$ cat config.mk
export PLATFORM = ihp-sg13g2
export DESIGN_NAME = clock_div_prog_flat
export DESIGN_NICKNAME = d
export VERILOG_FILES = /design/src/rtl/clock_div_prog_if.sv /design/src/rtl/clock_div_prog.sv /design/src/flat_wrapper.sv
export SDC_FILE = /design/constraint.sdc
export NUM_CORES = 1
export LEC_CHECK = 0
export BUFFER_PORTS_ARGS = -buffer_cell sg13g2_buf_1
export CELL_PAD_IN_SITES_DETAIL_PLACEMENT = 1
export CELL_PAD_IN_SITES_GLOBAL_PLACEMENT = 1
export CORE_ASPECT_RATIO = 2
export CORE_MARGIN = 20
export CORE_UTILIZATION = 51
export CTS_BUF_LIST = sg13g2_buf_8
export DETAILED_ROUTE_END_ITERATION = 7
export PLACE_DENSITY_LB_ADDON = 0.1
export SYNTH_ARGS = -nofsm -noshare
export SYNTH_HDL_FRONTEND = slang
export SYNTH_SLANG_ARGS = --single-unit
$ cat constraint.sdc
create_clock -name CLK_IN -period 2.5 [get_ports CLK_IN]
set_clock_uncertainty 0.1 [all_clocks]
set_input_delay 0.375 -clock CLK_IN [delete_from_list [all_inputs] [get_ports CLK_IN]]
set_output_delay 0.375 -clock CLK_IN [all_outputs]
set_load 0.03 [all_outputs]
$ cat src/rtl/clock_div_prog_if.sv
// Host-side bundle for the programmable clock divider: enables, sync, period
// write port and the per-channel divided clock / tick outputs.
interface clock_div_prog_if #(
  parameter int unsigned N_CH  = 4,
  parameter int unsigned DIV_W = 24,
  parameter int unsigned CH_W  = 4
);
  logic [N_CH-1:0]  EN;
  logic             SYNC;
  logic             WR_EN;
  logic [CH_W-1:0]  WR_CH;
  logic [DIV_W-1:0] WR_DIV;
  logic [N_CH-1:0]  CLK_OUT;
  logic [N_CH-1:0]  TICK_OUT;

  modport master (
    output EN, SYNC, WR_EN, WR_CH, WR_DIV,
    input  CLK_OUT, TICK_OUT
  );

  modport slave (
    input  EN, SYNC, WR_EN, WR_CH, WR_DIV,
    output CLK_OUT, TICK_OUT
  );
endinterface

$ cat src/rtl/clock_div_prog.sv
// Multi-channel runtime-programmable clock divider with per-channel enable,
// glitch-free period updates at period boundaries and all-channel phase sync.
module clock_div_prog #(
  parameter int unsigned N_CH        = 4,
  parameter int unsigned DIV_W       = 24,
  parameter int unsigned DEFAULT_DIV = 100000,
  parameter int unsigned CH_W        = 4
) (
  input  logic             CLK_IN,
  input  logic             RESET,
  clock_div_prog_if.slave  bus
);

  localparam int unsigned CNT_W = DIV_W;

  logic [DIV_W-1:0] pend_q [N_CH];
  logic [DIV_W-1:0] pend_d [N_CH];
  logic [DIV_W-1:0] act_q  [N_CH];
  logic [DIV_W-1:0] act_d  [N_CH];
  logic [CNT_W-1:0] cnt_q  [N_CH];
  logic [CNT_W-1:0] cnt_d  [N_CH];
  logic [N_CH-1:0]  en_q;
  logic [N_CH-1:0]  clk_q, clk_d;
  logic [N_CH-1:0]  tick_q, tick_d;

  // Next-state per channel; active period reloads only at a period boundary,
  // on sync, on enable rise, while stopped (D<2) or while disabled.
  always_comb begin
    for (int i = 0; i < int'(N_CH); i++) begin
      pend_d[i] = pend_q[i];
      act_d[i]  = act_q[i];
      cnt_d[i]  = '0;
      clk_d[i]  = 1'b0;
      tick_d[i] = 1'b0;

      if (bus.WR_EN && (bus.WR_CH == CH_W'(i))) begin
        pend_d[i] = bus.WR_DIV;
      end

      if (!bus.EN[i]) begin
        act_d[i] = pend_q[i];
      end else if (!en_q[i] || bus.SYNC || (act_q[i] < DIV_W'(2)) ||
                   (cnt_q[i] == CNT_W'(act_q[i] - DIV_W'(1)))) begin
        act_d[i] = pend_q[i];
      end else begin
        cnt_d[i] = cnt_q[i] + CNT_W'(1);
      end

      if (bus.EN[i] && (act_d[i] >= DIV_W'(2))) begin
        clk_d[i]  = (cnt_d[i] < CNT_W'(act_d[i] >> 1));
        tick_d[i] = (cnt_d[i] == '0);
      end
    end
  end

  always_ff @(posedge CLK_IN) begin
    if (RESET) begin
      for (int i = 0; i < int'(N_CH); i++) begin
        pend_q[i] <= DIV_W'(DEFAULT_DIV);
        act_q[i]  <= DIV_W'(DEFAULT_DIV);
        cnt_q[i]  <= '0;
      end
      en_q   <= '0;
      clk_q  <= '0;
      tick_q <= '0;
    end else begin
      for (int i = 0; i < int'(N_CH); i++) begin
        pend_q[i] <= pend_d[i];
        act_q[i]  <= act_d[i];
        cnt_q[i]  <= cnt_d[i];
      end
      en_q   <= bus.EN;
      clk_q  <= clk_d;
      tick_q <= tick_d;
    end
  end

  assign bus.CLK_OUT  = clk_q;
  assign bus.TICK_OUT = tick_q;

endmodule
$ cat src/flat_wrapper.sv
// flat-port wrapper written by rule: the top's interface ports become plain ports
module clock_div_prog_flat 
#(
  parameter int unsigned N_CH        = 4,
  parameter int unsigned DIV_W       = 24,
  parameter int unsigned DEFAULT_DIV = 100000,
  parameter int unsigned CH_W        = 4
)
  (CLK_IN, RESET, bus_EN, bus_SYNC, bus_WR_EN, bus_WR_CH, bus_WR_DIV, bus_CLK_OUT, bus_TICK_OUT);
  clock_div_prog_if #(.N_CH(N_CH), .DIV_W(DIV_W), .CH_W(CH_W)) bus_i ();
  input  logic CLK_IN;
  input  logic RESET;
  input wire logic [$bits(bus_i.EN)-1:0] bus_EN;
  input wire logic [$bits(bus_i.SYNC)-1:0] bus_SYNC;
  input wire logic [$bits(bus_i.WR_EN)-1:0] bus_WR_EN;
  input wire logic [$bits(bus_i.WR_CH)-1:0] bus_WR_CH;
  input wire logic [$bits(bus_i.WR_DIV)-1:0] bus_WR_DIV;
  output wire logic [$bits(bus_i.CLK_OUT)-1:0] bus_CLK_OUT;
  output wire logic [$bits(bus_i.TICK_OUT)-1:0] bus_TICK_OUT;
  assign bus_i.EN = bus_EN;
  assign bus_i.SYNC = bus_SYNC;
  assign bus_i.WR_EN = bus_WR_EN;
  assign bus_i.WR_CH = bus_WR_CH;
  assign bus_i.WR_DIV = bus_WR_DIV;
  assign bus_CLK_OUT = bus_i.CLK_OUT;
  assign bus_TICK_OUT = bus_i.TICK_OUT;
  clock_div_prog #(.N_CH(N_CH), .DIV_W(DIV_W), .DEFAULT_DIV(DEFAULT_DIV), .CH_W(CH_W)) u_core (.CLK_IN(CLK_IN), .RESET(RESET), .bus(bus_i));
endmodule
==> flow_metrics.env <==
export IMPL_wl_metal2_mm=52.26
export IMPL_start_util_pct=51.47
export IMPL_ctsLongestPathBuffers=3
export IMPL_drc=0
export IMPL_outcome="finished, final reports clean"
export IMPL_tns_ps=0
export IMPL_ys_ff_latch=300
export IMPL_wl_per_cell_um=28.49
export IMPL_multi_input_area_um2=20030
export IMPL_wl_metal4_mm=5.542
export IMPL_clock_fmax_ghz=0.4217
export IMPL_p_per_area_nw_per_um2=230.8
export IMPL_yosysWarnings=1
export IMPL_dieArea_um2=100400
export IMPL_n_tap_cell=0
export IMPL_ant_nets=0
export IMPL_critPathKind="flop to flop"
export IMPL_postCtsHoldBufs=0
export IMPL_syn_area_um2=38480
export IMPL_start_kind="flop"
export IMPL_setup_viol=0
export IMPL_syn_avg_cell_area_um2=14.20
export IMPL_chipWidth_um=234.2
export IMPL_nets=3072
export IMPL_dp_hpwl_mm=70.35
export IMPL_gp_congestion=0.4903
export IMPL_grt_pass1_wl_mm=133.1
export IMPL_fin_crit_ps=2371
export IMPL_syn_to_final_growth_pct=6.709
export IMPL_slew_headroom_pct=85.96
export IMPL_synth_distinct_cells=35
export IMPL_ir_worst_vdd_uv=11060
export IMPL_min_period_over_period_pct=94.84
export IMPL_clkLatencyLatePin_ps=320
export IMPL_overflow=0
export IMPL_cp_max_fo=7
export IMPL_core_um2=74770
export IMPL_path_clk_slew_ps=40
export IMPL_rsz0062_at_grt="false"
export IMPL_tightest_slew_ps=352.0
export IMPL_cts_made_buffers=47
export IMPL_synth_area_leaders="dfrbpq_1 38%, nand2_1 6.6%, a21oi_1 5.8%, xnor2_1 4.1%, nor2_1 3.8%"
export IMPL_seq_area_um2=14700
export IMPL_power_w=0.009480
export IMPL_layout_drive_gt1_share_pct=3.951
export IMPL_grt_pass1_vias=18896
export IMPL_die_h_um=428.5
export IMPL_yosysTopAreaCell="dfrbpq_1"
export IMPL_port_buffers=43
export IMPL_required_ps=2570
export IMPL_drt_iter0_drc=1208
export IMPL_yosysTopAreaCellShare_pct=38.19
export IMPL_grt_use_total_pct=11.29
export IMPL_p_leak_nw=1937
export IMPL_root_buffer="buf_8"
export IMPL_cp_end_kind="flop"
export IMPL_grt_start_max_net_pins=9
export IMPL_io_pins=44
export IMPL_slew_violations=0
export IMPL_antenna_cells=0
export IMPL_drv_fanout=0
export IMPL_hp_class="primary input to flop"
export IMPL_ys_seq_area_share_pct=38.19
export IMPL_drt_pass1_iterations=5
export IMPL_syn_inst=2711
export IMPL_via_per_inst=6.306
export IMPL_nFillCells=5361
export IMPL_arrival_ps=2440
export IMPL_vias=19151
export IMPL_hold_viol=0
export IMPL_cap_violations=0
export IMPL_placementRows=102
export IMPL_cts_sinks=300
export IMPL_wl_metal3_mm=28.70
export IMPL_grt_antenna_before_repair=0
export IMPL_routed_top_layer="Metal5"
export IMPL_wirelength_mm=86.53
export IMPL_tritoncts="done"
export IMPL_ctsHtreeMaxLevel=3
[through the flow]
step / hold slack (ps) / utilization (%) / std cells / instance area, um^2 / setup slack [ps]
global placement: 191.4 / 53.12 / 2971 / 39710 / 146.2
detailed placement: 196.6 / 53.12 / 2971 / 39710 / 49.17
finish: 163.0 / 54.92 / 3037 / 41070 / 128.9
floorplan: 177.7 / - / 3010 / 40650 / 417.4
CTS: 122.3 / 54.68 / 3021 / 40880 / 38.93
global route: 113.6 / 54.92 / 3037 / 41070 / 2.137
[cell usage in the layout, fill, tap and decap left out, drive strengths merged, types with 70 or more instances in the layout]
cell	count
buf	372
dfrbpq	300
inv	93
nor4	86
or2	89
mux2	72
nor3	70
xnor2	108
nand2	352
a21oi	249
nor2b	77
tiehi	300
nor2	203
o21ai	114
nand3	80
nand2b	76
xor2	84
[cells in the mapped netlist]
cell,n
a21o_1,19
a21oi_1,246
a21oi_2,3
a221oi_1,43
a22oi_1,42
and2_1,41
and3_1,22
and4_1,29
buf_1,192
buf_2,86
buf_4,55
buf_8,13
dfrbpq_1,300
inv_1,92
mux2_1,72
nand2_1,351
nand2_2,1
nand2b_1,75
nand2b_2,1
nand3_1,80
nand3b_1,17
nand4_1,60
nor2_1,203
nor2b_1,77
nor3_1,59
nor3_2,11
nor4_1,68
nor4_2,18
o21ai_1,114
or2_1,89
or3_1,21
or4_1,18
tiehi,1
xnor2_1,108
xor2_1,84
[flip-flops by register name (all words and copies together), names as in the netlist]
signal,cells
u_core.en_q,4
u_core.pend_q,96
u_core.cnt_q,96
u_core.bus.TICK_OUT,4
u_core.act_q,96
u_core.bus.CLK_OUT,4
[logic make-up (layout without fill, tap and decap cells)]
family          after synthesis  after routing  share of synthesized area, %
compound gates              467            467                         12.03
xor+xnor                    192            192                         7.242
mux                          72             72                         3.395
other cells                   1            300                       0.01886
simple gates               1241           1241                         29.30
flops                       300            300                         38.19
buf+inv                     438            465                         9.821
[timing repair]
action / 4_1_cts / 5_1_grt
setup endpoints to repair: 0 / 84
gates resized for setup: 0 / 8
setup buffers: 0 / 16
[metal layers]
metal	vias up	track usage, %
Metal2	8803	33.19
Metal5	-	0
Metal1	9723	-
Metal3	619	13.09
Metal4	6	1.215
[power by group]
| part | switching [W] | total, W | internal, W |
|---|---|---|---|
| registers | 0.0000220 | 0.00645 | 0.00643 |
| logic | 0.000231 | 0.000324 | 0.0000926 |
| clock network | 0.00125 | 0.00270 | 0.00145 |
| total | 0.00151 | 0.00948 | 0.00797 |
[final cells by class]
cell class                 instances  area share, %
timing repair buffer             323          6.075
clock buffer                      49          2.814
sequential                       300          35.79
multi-input combinational       1972          48.77
inverter                          92          1.219
tie                              300          5.302
clock inverter                     1        0.02651
[critical path, cell delays in order, from the launching register on]
cell	delay, ps
dfrbpq_1	240
or4_1	220
nor4_2	140
buf_2	130
nand4_1	200
xnor2_1	140
a221oi_1	180
buf_2	120
a21oi_1	40
a21oi_2	120
buf_1	120
buf_1	80
buf_1	90
nand3_1	100
and3_1	120
a221oi_1	80
[path summary, 6_finish.rpt]
| path | start | endpoint | slack (ps) | cells past startpoint |
|---|---|---|---|---|
| worst max register to register | u_core.act_q[0][33] | u_core.bus.CLK_OUT[1] | 130 | 15 |
| worst min register to register | u_core.pend_q[0][72] | u_core.pend_q[0][72] | 200 | 2 |
| worst max-delay path | u_core.act_q[0][33] | u_core.bus.CLK_OUT[1] | 130 | 15 |
| worst min-delay path | bus_EN[1] | u_core.en_q[1] | 160 | 2 |
Note: power is estimated with default switching activity, not from simulation.
